`config.mk`:
```
export PLATFORM = asap7
export DESIGN_NAME = sdram_port_arbiter
export DESIGN_NICKNAME = d
export VERILOG_FILES = /design/src/rtl/m72_pkg.sv /design/src/rtl/sdram_port_arbiter_chk.sv /design/src/rtl/sdram_port_arbiter.sv
export SDC_FILE = /design/constraint.sdc
export NUM_CORES = 1
export LEC_CHECK = 0
export BUFFER_PORTS_ARGS = -buffer_cell BUFx2_ASAP7_75t_R
export CORE_MARGIN = 0.75
export CORE_UTILIZATION = 51
export CORNER = BC
export DETAILED_ROUTE_END_ITERATION = 6
export HOLD_SLACK_MARGIN = 12.0
export PLACE_DENSITY = 0.87
export SLEW_MARGIN = 25
export SYNTH_ARGS = -nofsm -noshare
export SYNTH_HDL_FRONTEND = slang
export SYNTH_HIERARCHICAL = 1
export SYNTH_MINIMUM_KEEP_SIZE = 0
export SYNTH_SLANG_ARGS = --single-unit
```
`constraint.sdc`:
```
# times in ps, capacitances in fF
create_clock -name CLK_32M -period 287 [get_ports CLK_32M]
set_input_delay 28.7 -clock CLK_32M [delete_from_list [all_inputs] [get_ports CLK_32M]]
set_output_delay 28.7 -clock CLK_32M [all_outputs]
set_load 3 [all_outputs]
```
`src/rtl/m72_pkg.sv`:
```
// Shared definitions for the M72 memory subsystem.
//   arb_state_t : state encoding of the SDRAM port arbiter
//   SDR_ADDR_W  : SDRAM word address width (sdr_addr[24:1])
//   SDR_DATA_W  : SDRAM data width
package m72_pkg;

  typedef enum logic [0:0] {
    ARB_IDLE = 1'b0,
    ARB_WAIT = 1'b1
  } arb_state_t;

  localparam int SDR_ADDR_W = 24;
  localparam int SDR_DATA_W = 16;

endpackage

```
`src/rtl/sdram_port_arbiter_chk.sv`:
```
// Protocol checker for sdram_port_arbiter (simulation-only properties).
// Ports (all inputs):
//   CLK_32M, reset_n          clock and asynchronous active-low reset
//   r0_req/r0_ack, r1_req/r1_ack  requester toggle pairs
//   sdr_req/sdr_ack           SDRAM-side toggle pair
//   busy                      arbiter transaction-outstanding flag
module sdram_port_arbiter_chk (
  input logic CLK_32M,
  input logic reset_n,
  input logic r0_req,
  input logic r0_ack,
  input logic r1_req,
  input logic r1_ack,
  input logic sdr_req,
  input logic sdr_ack,
  input logic busy
);

  // A pending requester may only toggle again once its ack has toggled.
  a_r0_no_retoggle: assert property (@(posedge CLK_32M) disable iff (!reset_n)
    (r0_req != r0_ack) |=> ((r0_req == $past(r0_req)) || (r0_ack != $past(r0_ack))));

  a_r1_no_retoggle: assert property (@(posedge CLK_32M) disable iff (!reset_n)
    (r1_req != r1_ack) |=> ((r1_req == $past(r1_req)) || (r1_ack != $past(r1_ack))));

  // With nothing outstanding the SDRAM toggle pair must be balanced.
  a_idle_balanced: assert property (@(posedge CLK_32M) disable iff (!reset_n)
    !busy |-> (sdr_req == sdr_ack));

endmodule

```
`src/rtl/sdram_port_arbiter.sv`:
```
// Two-requester arbiter for one toggle-handshake SDRAM port.
// One transaction is in flight at a time; the winner's request is latched
// at grant and replayed upstream, and its ack toggle is returned on completion.
// Ports:
//   CLK_32M, reset_n                 clock, asynchronous active-low reset
//   rN_addr/rN_din/rN_wr_sel/rN_req  requester N request (wr_sel 00 = read)
//   rN_ack/rN_dout                   requester N ack toggle and read data
//   sdr_addr/sdr_din/sdr_wr_sel/sdr_req  SDRAM request side
//   sdr_ack/sdr_dout                 SDRAM ack toggle and read data
//   owner                            requester of current/last transaction
//   busy                             transaction outstanding
module sdram_port_arbiter
  import m72_pkg::*;
#(
  parameter int ADDR_W      = SDR_ADDR_W,
  parameter int DATA_W      = SDR_DATA_W,
  parameter int ROUND_ROBIN = 1
) (
  input  logic              CLK_32M,
  input  logic              reset_n,
  input  logic [ADDR_W-1:0] r0_addr,
  input  logic [DATA_W-1:0] r0_din,
  input  logic [1:0]        r0_wr_sel,
  input  logic              r0_req,
  output logic              r0_ack,
  output logic [DATA_W-1:0] r0_dout,
  input  logic [ADDR_W-1:0] r1_addr,
  input  logic [DATA_W-1:0] r1_din,
  input  logic [1:0]        r1_wr_sel,
  input  logic              r1_req,
  output logic              r1_ack,
  output logic [DATA_W-1:0] r1_dout,
  output logic [ADDR_W-1:0] sdr_addr,
  output logic [DATA_W-1:0] sdr_din,
  output logic [1:0]        sdr_wr_sel,
  output logic              sdr_req,
  input  logic              sdr_ack,
  input  logic [DATA_W-1:0] sdr_dout,
  output logic              owner,
  output logic              busy
);

  arb_state_t state_r;
  logic       pend0_s;
  logic       pend1_s;
  logic       win_s;
  logic       done_s;

  // Two-way winner select; 'last' is the previous owner, which doubles as
  // the round-robin pointer.
  function automatic logic pick_winner(input logic p0, input logic p1, input logic last);
    logic w;
    if (p0 && p1) begin
      if (ROUND_ROBIN != 0) begin
        w = ~last;
      end else begin
        w = 1'b0;
      end
    end else if (p1) begin
      w = 1'b1;
    end else begin
      w = 1'b0;
    end
    return w;
  endfunction

  // Pending flags, winner and completion detect.
  always_comb begin
    pend0_s = r0_req ^ r0_ack;
    pend1_s = r1_req ^ r1_ack;
    win_s   = pick_winner(pend0_s, pend1_s, owner);
    done_s  = (sdr_ack == sdr_req);
  end

  // Arbiter FSM with registered outputs.
  always_ff @(posedge CLK_32M or negedge reset_n) begin
    if (!reset_n) begin
      state_r    <= ARB_IDLE;
      r0_ack     <= 1'b0;
      r0_dout    <= '0;
      r1_ack     <= 1'b0;
      r1_dout    <= '0;
      sdr_addr   <= '0;
      sdr_din    <= '0;
      sdr_wr_sel <= 2'b00;
      sdr_req    <= 1'b0;
      owner      <= 1'b0;
      busy       <= 1'b0;
    end else begin
      case (state_r)
        ARB_IDLE: begin
          if (pend0_s || pend1_s) begin
            if (win_s) begin
              sdr_addr   <= r1_addr;
              sdr_din    <= r1_din;
              sdr_wr_sel <= r1_wr_sel;
            end else begin
              sdr_addr   <= r0_addr;
              sdr_din    <= r0_din;
              sdr_wr_sel <= r0_wr_sel;
            end
            sdr_req <= ~sdr_req;
            owner   <= win_s;
            busy    <= 1'b1;
            state_r <= ARB_WAIT;
          end
        end
        ARB_WAIT: begin
          if (done_s) begin
            // sdr_wr_sel still holds the granted request's enables.
            if (owner) begin
              r1_ack <= r1_req;
              if (sdr_wr_sel == 2'b00) begin
                r1_dout <= sdr_dout;
              end
            end else begin
              r0_ack <= r0_req;
              if (sdr_wr_sel == 2'b00) begin
                r0_dout <= sdr_dout;
              end
            end
            busy    <= 1'b0;
            state_r <= ARB_IDLE;
          end
        end
        default: begin
          busy    <= 1'b0;
          state_r <= ARB_IDLE;
        end
      endcase
    end
  end

  sdram_port_arbiter_chk u_chk (
    .CLK_32M (CLK_32M),
    .reset_n (reset_n),
    .r0_req  (r0_req),
    .r0_ack  (r0_ack),
    .r1_req  (r1_req),
    .r1_ack  (r1_ack),
    .sdr_req (sdr_req),
    .sdr_ack (sdr_ack),
    .busy    (busy)
  );

endmodule

```
* Yosys cells after proc, flatten, opt, wreduce, memory -nomap -nowiden
Cells that the tools add are included.
** Storage, ports and cells
- Register bits after elaboration :: 80
- Output and inout bits :: 79
- Logic and storage cells :: 39
** Operators by class
- Equality and inequality tests :: 3
- Mux-type cells :: 11
- Bitwise gates (word level) :: 5
- Reduce and logical (&&, ||, !) cells :: 9
** Operator list (number)
- $mux 24 :: 1
- $mux 16 :: 1
- $reduce_and 4->1 :: 2
- $mux 1 :: 6
- $reduce_and 3->1 :: 2
- $pmux 1 s2 :: 2
- $reduce_and 2->1 :: 2
- $not 1->1 :: 3
- $logic_not 2->1 :: 1
- $mux 2 :: 1
- $ne 2x1->1 const B :: 1
- $ne 2x2->1 const B :: 1
- $xor 1x1->1 :: 2
- $eq 1x1->1 :: 1
- $logic_and 1x1->1 :: 1
- $logic_or 1x1->1 :: 1

* Depth between registers and ports, before layout
Gate-level depths: netlist of run 1.
- Depth after elaboration :: 4
- Mapped depth :: 6
- Depth with buffers taken out :: 4

* Worst setup path after synthesis of run 1
Ideal clock, no wire load.
- Path kind :: flip-flop to flip-flop
- Start point :: register sdr_req
- End point :: register r1_dout[10]
- Library setup time :: 14.6 ps
- Arrival :: 156.5 ps
- Data required time :: 272.4 ps
- Setup slack :: 115.9 ps
- Stages on the path, launching flop included :: 6
- Clock period less this slack :: 171.1 ps
- Cell sequence :: DFFASRHQNx1 -> XNOR2x1 -> OR4x2 -> BUFx6f -> NAND2x1 -> OA21x2
** Between the ends
- Word-level cells in the longest chain between the ends :: 2
** RTL lines
- start, declared :: line sdram_port_arbiter.sv:36 : output logic sdr_req,
- start signal, assigned :: line sdram_port_arbiter.sv:102 : sdr_req <= ~sdr_req;
- $eq 1x1->1 :: line sdram_port_arbiter.sv:72 : done_s = (sdr_ack == sdr_req);
- $reduce_and 4->1 (no source line)
- end signal, assigned :: line sdram_port_arbiter.sv:114 : r1_dout <= sdr_dout;
- end, declared :: line sdram_port_arbiter.sv:32 : output logic [DATA_W-1:0] r1_dout,
No other way between the ends.
A chain may end at the register's enable or synchronous reset.

* Worst setup path after layout of run 1
- Start point :: register r1_ack
- End point :: register sdr_addr[6]
** Between the ends
- Word-level cells in the longest chain between the ends :: 4
- Elaborated cells between the ends (all ways) :: 7
- Classes of those cells :: 3 x mux; 1 x bitwise; 3 x reduce/logical
** RTL lines
- start, declared :: line sdram_port_arbiter.sv:31 : output logic r1_ack,
- start signal, assigned :: line sdram_port_arbiter.sv:112 : r1_ack <= r1_req;
- $xor 1x1->1 * :: line sdram_port_arbiter.sv:70 : pend1_s = r1_req ^ r1_ack;
- $mux 1 / $logic_and 1x1->1 (equally long branches) :: line sdram_port_arbiter.sv:59, sdram_port_arbiter.sv:53
- $mux 1 :: line sdram_port_arbiter.sv:53 : if (p0 && p1) begin
- $mux 24 :: line sdram_port_arbiter.sv:93 : if (win_s) begin
- end signal, assigned :: line sdram_port_arbiter.sv:94 : sdr_addr <= r1_addr;
- end signal, assigned :: line sdram_port_arbiter.sv:98 : sdr_addr <= r0_addr;
- end, declared :: line sdram_port_arbiter.sv:33 : output logic [ADDR_W-1:0] sdr_addr,
Every way passes the cells marked *; elsewhere a longest branch is shown, timed or not.

==> run summary, run 1 <==
The leakage component of the power was 0.0422 uW; the cell area after technology mapping was 58.1 sq um. At the end of routability-driven placement, the weighted congestion stood at 0.552. The filler cells instantiated in the layout total 464.

In this run the mean area of a mapped cell was 0.147 sq um. The die covers 148 sq um. The smallest clock period supported by the final layout is computed as 253 ps. The share of final-layout standard cells stronger than drive strength 1 came out at 58.0%. Via count of the first global-routing pass: 5176.

The region available for standard cell placement spans 112 sq um. The required time of the critical path was 320 ps. The M2 routed wirelength after detailed routing is 457 microns, and the arrival time at the worst endpoint is 286 ps. Counting flops and latches in the post-synthesis netlist gives 80. Among all cell types in the netlist, the one instantiated most often is DFFASRHQNx1. The count of port buffers added during placement was 183; the detailed-routed wire length on M4 was 224 microns. For this configuration, the core starts out at a cell density of 51.8%. In this run, CTS created clock tree buffers numbering 9. The synthesized netlist cell count was 396; the chip width was 12.2 microns. The tools report the worst IR drop on VDD as 15.6 mV.

The worst-case clock skew was 2.36 ps. Wire segments on M3 add up to 729 microns in the final route. Setup fix buffers added after clock tree synthesis: 0. The cts-stage hold buffer count was 121. In the synthesized netlist, the cells that appear most often are DFFASRHQNx1 (80), INVx1 (79), AO21x1 (45). The tightest min-delay check is of the input pin to flip-flop type. The share of the clock period used by the worst path works out to 88.0%.

The clock power share was 9.5%. For hold timing, the worst endpoint is r0_dout[15]. TritonCTS built the clock tree. The signed area change from the synthesized netlist to the final layout was 48.1%; the number of hold violations in the final report was 0. The number of placed I/O pins came out at 184.

The maximum buffer depth of the clock tree is 2. Summed over all nets, the switching power comes to 1090 uW. Along the worst path, the maximum fanout reaches 43.

Number of remaining DRC errors: 0. Derived from the worst setup path, the maximum achievable clock frequency is 3960 MHz. The actual slew at the worst max-slew pin came out at 218 ps. The startpoint identified for the worst hold timing path is sdr_dout[15]. Global routing finished with a remaining overflow of 0.

The H-tree generated during clock tree synthesis spans 3 levels. After synthesis, the cell types taking the most area are DFFASRHQNx1 (52%), OA22x2 (11%), AO21x1 (6.8%). The tools report the placement row count as 39. In this run the tightest slew margin relative to its limit is 32.0%. Average wire length per cell after detail routing: 1.74 microns. The register cell area after layout was 30.3 sq um. STA classifies the critical path startpoint as a flip-flop.

The design draws 2930 uW. The synthesized design devotes to its leading area cell type 52.2% of total area. The total global-route track usage was 12.4%; the max-capacitance violation count was 0. Portion of total power attributed to combinational logic: 60.1%.

During synthesis, Yosys emitted a total of 32 warnings. The path depth of the worst reg2reg path was 5. The beginning of the worst register-to-register path is r1_ack.

Summed over all failing endpoints, the final setup total negative slack is 0 ps. The combined area of the multi-input logic cells was 21.9 sq um. Setup repair after global routing left no endpoint under its margin.

Clock tree synthesis found a total of 80 sinks. The final routed wirelength across all metal layers was 1490 microns. Capture instance of the worst register-to-register path: sdr_addr[6].

The internal portion of the total power is 1840 uW. The first global-routing pass estimated 2410 microns of wire. The clock slew seen by the registers of the worst setup and hold paths is 19 ps. The net count of the finished layout is 877. In this run, flip-flops and latches consume 30.4% of the power. The critical path starts at r1_ack.

In this run the remaining antenna-violating nets after routing total 0. The worst setup path is captured at a flip-flop. 0 antenna diodes ended up in the layout. The total power per unit cell area was 34100 nW/um^2; the pin count of the biggest net entering global routing was 44. The setup check on the worst reg-to-reg path leaves a slack of 34 ps. The startpoint-to-endpoint class of the critical path is flip-flop to flip-flop. The number of vias after detailed routing is 5227, and the via-per-instance ratio is 6.12. Cell taking the most area after synthesis: DFFASRHQNx1. The root cell of the clock tree is BUFx4. The number of max-slew violations in the final report was 0; the register area share after synthesis was 52.2%.

The switching power as a share of total power came out at 37.1%. For this run, the leading register cell type out of synthesis is DFFASRHQNx1. The die is 12.2 microns tall. Counting instances, the worst hold path has a depth of 4.

In this run, distinct cell masters in the synthesized netlist total 22. The run finished with clean final reports. Before antenna repair, the detailed router went through 4 iterations. The number of cells upsized or downsized after cts came out at 0. For the worst-skew pair, the clock arrives at the later sink with an insertion delay of 46 ps.

After the first detailed-routing iteration, the DRC count stood at 120. The tools report the final number of setup-violating endpoints as 0. The async set-or-reset flop fraction in the synthesized netlist is 100%. For the final HPWL from detailed placement, the log shows 964 microns.
-- worst max-delay path, stage by stage, from the launching register on --
cell and delay (ps):
DFFASRHQNx1 55, XOR2x2 26, AO21x1 47, INVx3 55, OA22x2 31, BUFx2 13
-- per-stage QoR --
| stage | utilization [%] | instance area, sq um | hold WS (ps) | std cells | setup slack [ps] |
|---|---|---|---|---|---|
| finish | 76.8 | 86.0 | 18.8 | 854 | 34.5 |
| global route | 76.8 | 86.0 | 16.7 | 854 | 31.2 |
| CTS | 76.6 | 85.8 | 12.0 | 852 | 42.9 |
| detailed placement | 67.2 | 75.3 | 33.1 | 716 | 57.8 |
| global placement | 67.2 | 75.3 | 33.0 | 716 | 63.3 |
| floorplan | - | 61.5 | 11.8 | 475 | 116 |
-- cell families after synthesis --
kind of cell	share of synthesized area, %
AOI/OAI and AO/OA	23.9
buffers and inverters	9.89
and+or+nand+nor	12.5
DFF	52.2
xor gates and xnor gates	1.41
other	0.0753
-- layer usage --
metal / track usage, % / up-vias / share of wire [%]
M4: 3.93 / 101 / 15
M5: 4.43 / 2 / 4.9
M6: 0 / 0 / 0
M7: 0 / - / 0
M3: 25.1 / 455 / 49
M2: 27.5 / 2740 / 31
M1: - / 1929 / -
-- layout by cell type, fill, tap and decap left out, types with 2 or more instances in the layout --
cell type    count
OAI21x1          2
OA22x2          42
OR3x1            2
OR4x2            2
TIEHIx1         80
BUFx8            2
NAND2x1         34
DFFASRHQNx1     80
BUFx3            2
XOR2x2           2
BUFx4            9
BUFx2          307
INVx1           79
AO21x1          45
XNOR2x2          2
INVx3            3
OA21x2          34
AND2x2          42
-- area by class of cell --
| class | count | area share (%) |
|---|---|---|
| Tie cell | 80 | 4.07 |
| Tap cell | 78 | 2.65 |
| Inverter | 81 | 4.17 |
| Clock inverter | 2 | 0.170 |
| Sequential cell | 80 | 35.3 |
| Multi-Input combinational cell | 211 | 25.5 |
| Timing Repair Buffer | 309 | 26.3 |
| Clock buffer | 13 | 1.83 |
-- worst max path at each step --
stage              endpoint  depth (start not counted)
2_1_floorplan   r1_dout[10]                          5
3_3_place_gp   sdr_addr[13]                          4
3_5_place_dp    sdr_din[11]                          4
4_1_cts         sdr_din[11]                          5
5_1_grt         sdr_addr[6]                          5
6_report        sdr_addr[6]                          5
-- power groups by stage --
stage	logic [uW]	clock network, uW	registers, uW
6_report	1760	277	891
3_3_place_gp	1490	0	897
2_1_floorplan	1200	0	885
5_1_grt	1830	290	902
3_5_place_dp	1510	0	900
4_1_cts	1740	278	890
-- sequential cells by signal, indices dropped and copies added (netlist names) --
| register | count |
|---|---|
| r0_dout | 16 |
| r0_ack | 1 |
| busy | 1 |
| sdr_wr_sel | 2 |
| owner | 1 |
| r1_ack | 1 |
| sdr_din | 16 |
| r1_dout | 16 |
| sdr_addr | 24 |
| state_r | 1 |
| sdr_req | 1 |
No activity file was read; power rests on OpenSTA's default activity.
==> inputs of run 2 (changes only) <==
--- a/config.mk
+++ b/config.mk
@@ -7,11 +7,11 @@
 export LEC_CHECK = 0
 export BUFFER_PORTS_ARGS = -buffer_cell BUFx2_ASAP7_75t_R
 export CORE_MARGIN = 0.75
-export CORE_UTILIZATION = 51
+export CORE_UTILIZATION = 45
 export CORNER = BC
 export DETAILED_ROUTE_END_ITERATION = 6
 export HOLD_SLACK_MARGIN = 12.0
-export PLACE_DENSITY = 0.87
+export PLACE_DENSITY = 0.79
 export SLEW_MARGIN = 25
 export SYNTH_ARGS = -nofsm -noshare
 export SYNTH_HDL_FRONTEND = slang
==> run summary, run 2 (synthesis gave the netlist of run 1 again) <==
The actual slew at the worst max-slew pin came out at 208 ps (was 218 ps). The tools report the root cell of the clock tree as BUFx4 (unchanged). The tools report the CTS buffer count as 9 (unchanged). The share of final-layout standard cells stronger than drive strength 1 was 57.9% (was 58.0%); the deepest level of the CTS H-tree was 3 (unchanged). The worst hold slack is 14.6 ps (was 18.8 ps), and the pin count of the biggest net entering global routing is 81 (was 44). The max-capacitance violation count is 0 (unchanged), and the share of the clock period used by the worst path is 85.2% (was 88.0%).

The tools report the final weighted congestion in routability-driven placement as 0.556 (was 0.552). The flow ran to the end, and the final reports show no timing, DRC or antenna violations. Maximum buffer depth of the clock tree: 2 (unchanged). The clock slew seen by the registers of the worst setup and hold paths works out to 18 ps (was 19 ps). The number of flip-flops in the largest register works out to 24 (unchanged). The startpoint-to-endpoint class of the critical path was flip-flop to flip-flop (unchanged). Most frequent cells in the layout: BUFx2 (306), DFFASRHQNx1 (80), TIEHIx1 (80), INVx1 (79), AO21x1 (45) (was BUFx2 (307), DFFASRHQNx1 (80), TIEHIx1 (80), INVx1 (79), AO21x1 (45)). Filler cell count: 589 (was 464). The via-per-instance ratio was 5.93 (was 6.12). The clock sink count came out at 80 (unchanged). The via count of the first global-routing pass is 5047 (was 5176). Setup repair after global routing left no endpoint under its margin. The number of cells upsized or downsized after cts was 0 (unchanged). Worst min-delay path class: input pin to async pin (was input pin to flip-flop). The signed area change from the synthesized netlist to the final layout is 48.5% (was 48.1%).

The critical path capture point type was a flip-flop (unchanged). The placement row count is 41 (was 39). The worst IR drop on VDD is 10.4 mV (was 15.6 mV).

The element type at the critical path start is a flip-flop (unchanged). The logs give 0 (unchanged) for the number of inserted diodes and 3 (was 4) for the first-pass detailed-route iteration total. The average wire length per cell after detail routing was 1.68 microns (was 1.74 microns); the worst-case clock skew was 3.58 ps (was 2.36 ps). The initial detailed-routing violation count was 75 (was 120). For the final global-route overflow total, the log shows 0 (unchanged).

The tools report the final routed wirelength across all metal layers as 1440 microns (was 1490 microns). Final HPWL from detailed placement: 939 microns (was 964 microns). The run gives 0 (unchanged) as the number of hold violations in the final report. The tools report the total global-route track usage as 10.8% (was 12.4%). The cts-stage hold buffer count is 122 (was 121). The run gives 43 ps (was 34 ps) as the reg2reg setup slack. The number of max-slew violations in the final report came out at 0 (unchanged).

The leakage component of the power is 0.0423 uW (was 0.0422 uW). The final number of setup-violating endpoints was 0 (unchanged). The run gives 0 (unchanged) as the number of remaining DRC errors. The chip width came out at 12.9 microns (was 12.2 microns). Count of port buffers added during placement: 183 (unchanged). The remaining antenna violation count after routing is 0 (unchanged). The number of vias after detailed routing is 5079 (was 5227), and the wire length of the first global-routing pass is 2300 microns (was 2410 microns). The run gives 875 (was 877) as the number of nets at the end of the flow. For the required time of the critical path, the log shows 320 ps (about the same). The register ranked first by flip-flop count was sdr_addr (unchanged). The total power per unit cell area is 34200 nW/um^2 (was 34100 nW/um^2), and the relative slew slack is 34.9% (was 32.0%). Final critical delay including setup and external delays: 244 ps (was 253 ps). TritonCTS built the clock tree.

The arrival time at the worst endpoint was 278 ps (was 286 ps). The tools report the sum of negative setup slack as 0 ps (unchanged). The most common cell after layout, fill and taps aside was BUFx2 (unchanged). The largest driver fanout on the critical path works out to 42 (was 43).

The logs give 4090 MHz (was 3960 MHz) for the highest attainable clock frequency and 0 (unchanged) for the setup fix buffers added after clock tree synthesis. For the die area, the log shows 165 sq um (was 148 sq um). The run gives 46.2% (was 51.8%) as the starting utilization of the core area. The area inside the core boundary is 126 sq um (was 112 sq um). The vertical die dimension came out at 12.9 microns (was 12.2 microns). The number of placed I/O pins came out at 184 (unchanged). For the insertion delay to the later sink of the worst-skew pair, the log shows 48 ps (was 46 ps).
-- run 2: changes by cell type in the layout (fill, tap and decap cells not counted) --
| cell | before | now |
|---|---|---|
| BUFx2 | 307 | 306 |
| BUFx8 | 2 | 4 |
| INVx3 | 3 | 2 |
| BUFx3 | 2 | 1 |
-- run 2: worst paths after layout --
| kind | startpoint | endpoint | depth (start not counted) |
|---|---|---|---|
| max in group asynchronous | reset_n | r1_dout[14] | 4 |
| worst min register to register | busy | busy | 1 |
| worst min-delay path | reset_n | sdr_addr[2] | 4 |
| worst max register to register | r0_ack | sdr_addr[1] | 5 |
| min in group CLK_32M | r0_req | r0_ack | 4 |
| worst max-delay path | r0_ack | sdr_addr[1] | 5 |
-- run 2: layer usage --
metal | wire [microns] | share of wire [%] | track usage (%)
M2 | 507 | 35 | 24.1
M3 | 664 | 46 | 21.1
M4 | 199 | 14 | 3.94
M5 | 66 | 4.6 | 4.13
M6 | 0 | 0 | 0
M7 | 0 | 0 | 0
-- run 2: layout make-up --
cell class | instances | area [sq um] | area share, %
flip-flops and latches | 80 | 30.3 | 35.2
clock inverters | 1 | 0.0729 | 0.0846
tie cells | 80 | 3.50 | 4.06
inverters | 81 | 3.59 | 4.16
repair buffers | 307 | 22.5 | 26.1
well taps | 82 | 2.39 | 2.77
clock buffers | 15 | 1.92 | 2.23
multi-input cells | 211 | 21.9 | 25.5
-- run 2: where the power goes --
group          leakage (uW)  switching [uW]  total [uW]  internal [uW]
clock network       0.00161             139         306            167
registers           0.00981             121         889            768
logic                0.0309             816        1760            940
total                0.0423            1080        2950           1870
-- run 2: per-stage QoR --
stage	cells	area, sq um	util [%]	setup slack, ps	power (uW)
3_5_place_dp	719	75.3	60.0	64.4	2410
6_report	857	86.2	68.7	42.6	2950
4_1_cts	857	86.2	68.7	48.8	2940
3_3_place_gp	719	75.3	60.0	65.9	2390
2_1_floorplan	475	61.5	-	116	2080
5_1_grt	857	86.2	68.7	35.0	3040
-- run 2: worst max-delay path, stage by stage (launching register included) --
cell         delay (ps)
DFFASRHQNx1          46
XOR2x2               26
OAI21x1              79
AND2x2               33
OA22x2               17
BUFx2                13
==> inputs of run 3 (changes only) <==
==> constraint.sdc (replaced) <==
# times in ps, capacitances in fF
create_clock -name CLK_32M -period 230 [get_ports CLK_32M]
set_input_delay 23 -clock CLK_32M [delete_from_list [all_inputs] [get_ports CLK_32M]]
set_output_delay 23 -clock CLK_32M [all_outputs]
set_load 3 [all_outputs]
==> run summary, run 3 (synthesis gave the netlist of run 1 again) <==
The logs give 165 sq um (unchanged) for the die area and 13.9 ps (was 14.6 ps) for the worst hold slack. For the final core utilization, the log shows 70.6% (was 68.7%). The pin count of the biggest net entering global routing came out at 46 (was 81).

The share of the clock period used by the worst path was 93.1% (was 85.2%); the number of remaining DRC errors was 0 (unchanged). The run gives 248 ps (was 278 ps) as the arrival time at the worst endpoint. The maximum buffer depth of the clock tree came out at 2 (unchanged). Root cell of the clock tree: BUFx4 (unchanged). The logs give 5088 (was 5047) for the via count of the first global-routing pass and 2320 microns (was 2300 microns) for the wire length of the first global-routing pass. Worst IR drop on VDD: 13.2 mV (was 10.4 mV). The relative slew slack was 69.8% (was 34.9%).

The flow ran to the end, and the final reports show no timing, DRC or antenna violations. For the area inside the core boundary, the log shows 126 sq um (unchanged). The number of vias after detailed routing is 5209 (was 5079), and the insertion delay to the later sink of the worst-skew pair is 47 ps (was 48 ps). The kind of cell adding the most delay to the critical path was compound AO/OA/AOI/OAI gates (unchanged). Signed area change from the synthesized netlist to the final layout: 52.7% (was 48.5%).

Launch instance of the worst min-delay path: sdr_dout[1]. The tools report the first-pass detailed-route iteration total as 4 (was 3). The share of final-layout standard cells stronger than drive strength 1 was 59.4% (was 57.9%); the clock slew seen by the registers of the worst setup and hold paths was 18 ps (about the same).

The run gives 184 (unchanged) as the number of placed I/O pins. The most common cell after layout, fill and taps aside was BUFx2 (unchanged). The max-capacitance violation count was 0 (unchanged). The worst min-delay path class was input pin to flip-flop (was input pin to async pin). The M2 routed wirelength after detailed routing is 497 microns (was 507 microns). The vertical die dimension is 12.9 microns (unchanged), and the average wire length per cell after detail routing is 1.69 microns (was 1.68 microns). The number of cells upsized or downsized after cts was 0 (unchanged); the total global-route track usage was 10.9% (was 10.8%).

The reg2reg setup slack was 16 ps (was 43 ps); the initial detailed-routing violation count was 84 (was 75). The worst path setup slack after routing came out at 16.0 ps (was 42.6 ps). The required time of the critical path was 264 ps (was 320 ps). The filler cell count came out at 560 (was 589).

Critical path capture point type: a flip-flop (unchanged). The tools report the leakage component of the power as 0.0446 uW (was 0.0423 uW). Among the stages of the critical path, the cell type that occurs most often is AO21x1.

The final number of setup-violating endpoints is 0 (unchanged). The run gives 9 (unchanged) as the CTS buffer count. Startpoint-to-endpoint class of the critical path: flip-flop to flip-flop (unchanged). The register ranked first by flip-flop count is sdr_addr (unchanged). The clock sink count was 80 (unchanged).

The cell at the slowest stage of the critical path was DFFASRHQNx1 (was OAI21x1). Remaining antenna violation count after routing: 0 (unchanged). The total power per unit cell area came out at 41900 nW/um^2 (was 34200 nW/um^2).

The final HPWL from detailed placement is 1020 microns (was 939 microns). The count of port buffers added during placement came out at 183 (unchanged). Actual slew at the worst max-slew pin: 96.5 ps (was 208 ps).

Most frequent cells in the layout: BUFx2 (323), DFFASRHQNx1 (80), TIEHIx1 (80), INVx1 (79), AO21x1 (45) (was BUFx2 (306), DFFASRHQNx1 (80), TIEHIx1 (80), INVx1 (79), AO21x1 (45)). The worst-case clock skew was 2.77 ps (was 3.58 ps). The tools report the number of inserted diodes as 0 (unchanged). The final weighted congestion in routability-driven placement came out at 0.576 (was 0.556). The logs give 0 (unchanged) for the number of max-slew violations in the final report and 885 (was 857) for the final cell count without fillers. Start point of the critical path: r1_ack (was r0_ack). The placement row count was 41 (unchanged).

The via-per-instance ratio works out to 5.89 (was 5.93). The final global-route overflow total is 0 (unchanged), and the highest attainable clock frequency is 4670 MHz (was 4090 MHz). Setup repair after global routing left no endpoint under its margin. Beginning of the worst register-to-register path: r1_ack (was r0_ack). The detailed-routed wire length on M4 was 216 microns (was 199 microns); the delay of the slowest cell on the worst path was 55 ps (was 79 ps). The tools report the final routed wirelength across all metal layers as 1490 microns (was 1440 microns). The tools report the deepest level of the CTS H-tree as 3 (unchanged).

The final critical delay including setup and external delays is 214 ps (was 244 ps), and the critical path buffer and inverter count is 2 (was 1). The number of nets at the end of the flow is 903 (was 875). The starting utilization of the core area is 46.2% (unchanged), and the routed length on M3 is 694 microns (was 664 microns). The sum of negative setup slack came out at 0 ps (unchanged). The tools report the element type at the critical path start as a flip-flop (unchanged). The number of hold violations in the final report is 0 (unchanged). List of cells traversed by the critical path: XOR2x2, AO21x1, BUFx6f, AO21x1, OA22x2, BUFx2 (was XOR2x2, OAI21x1, AND2x2, OA22x2, BUFx2).

The post-place setup slack is 37.0 ps (was 64.4 ps). Chip width: 12.9 microns (unchanged). Largest driver fanout on the critical path: 45 (was 42). The cell count after placement is 730 (was 719). TritonCTS built the clock tree. The number of flip-flops in the largest register came out at 24 (unchanged).
==> run 3: cell types whose count changed in the layout (fill, tap and decap cells not counted), moves of 3 or more <==
cell / change
BUFx6f: +6
BUFx3: +5
INVx4: +3
BUFx2: +17
BUFx8: -3
==> run 3: metal layers <==
layer / track usage [%] / vias to the layer above / share of wire [%]
M1: - / 1982 / -
M2: 24.2 / 2666 / 33
M3: 21.4 / 460 / 46
M4: 4.03 / 97 / 14
M5: 4.54 / 4 / 5.6
M6: 0 / 0 / 0
M7: 0 / - / 0
==> run 3: final timing paths <==
kind | to | depth (start not counted)
max in group asynchronous | r0_dout[12] | 5
hold / removal | r0_dout[1] | 4
min in group asynchronous | sdr_addr[7] | 5
hold reg to reg | busy | 1
setup reg to reg | sdr_addr[10] | 6
setup / recovery | sdr_addr[10] | 6
==> run 3: through the flow <==
| stage | total power, uW | area [sq um] |
|---|---|---|
| 6_report | 3720 | 88.7 |
| 2_1_floorplan | 2600 | 61.5 |
| 3_3_place_gp | 3030 | 76.6 |
| 5_1_grt | 3830 | 88.7 |
| 3_5_place_dp | 3060 | 76.6 |
| 4_1_cts | 3700 | 87.6 |
==> run 3: worst min-delay path, stage by stage <==
cell	delay [ps]
BUFx2	10
BUFx2	12
BUFx2	13
OA21x2	16
==> run 3: repair_timing <==
action | 4_1_cts | 5_1_grt
hold buffers | 125 | 14
setup buffers | 0 | 0
endpoints found under the hold margin | 108 | 22
==> run 3: where the power goes <==
part	switching [uW]	internal (uW)	leakage, uW
registers	154	958	0.00981
clock network	182	185	0.00153
logic	1040	1200	0.0333
total	1370	2340	0.0446
==> run 3: area by class of cell <==
class	instances	area [sq um]	area share [%]
clock inverters	3	0.262	0.296
inverters	81	3.59	4.05
flip-flops and latches	80	30.3	34.2
well taps	82	2.39	2.70
multi-input cells	211	21.9	24.7
repair buffers	335	25.0	28.2
clock buffers	13	1.63	1.84
tie cells	80	3.50	3.95
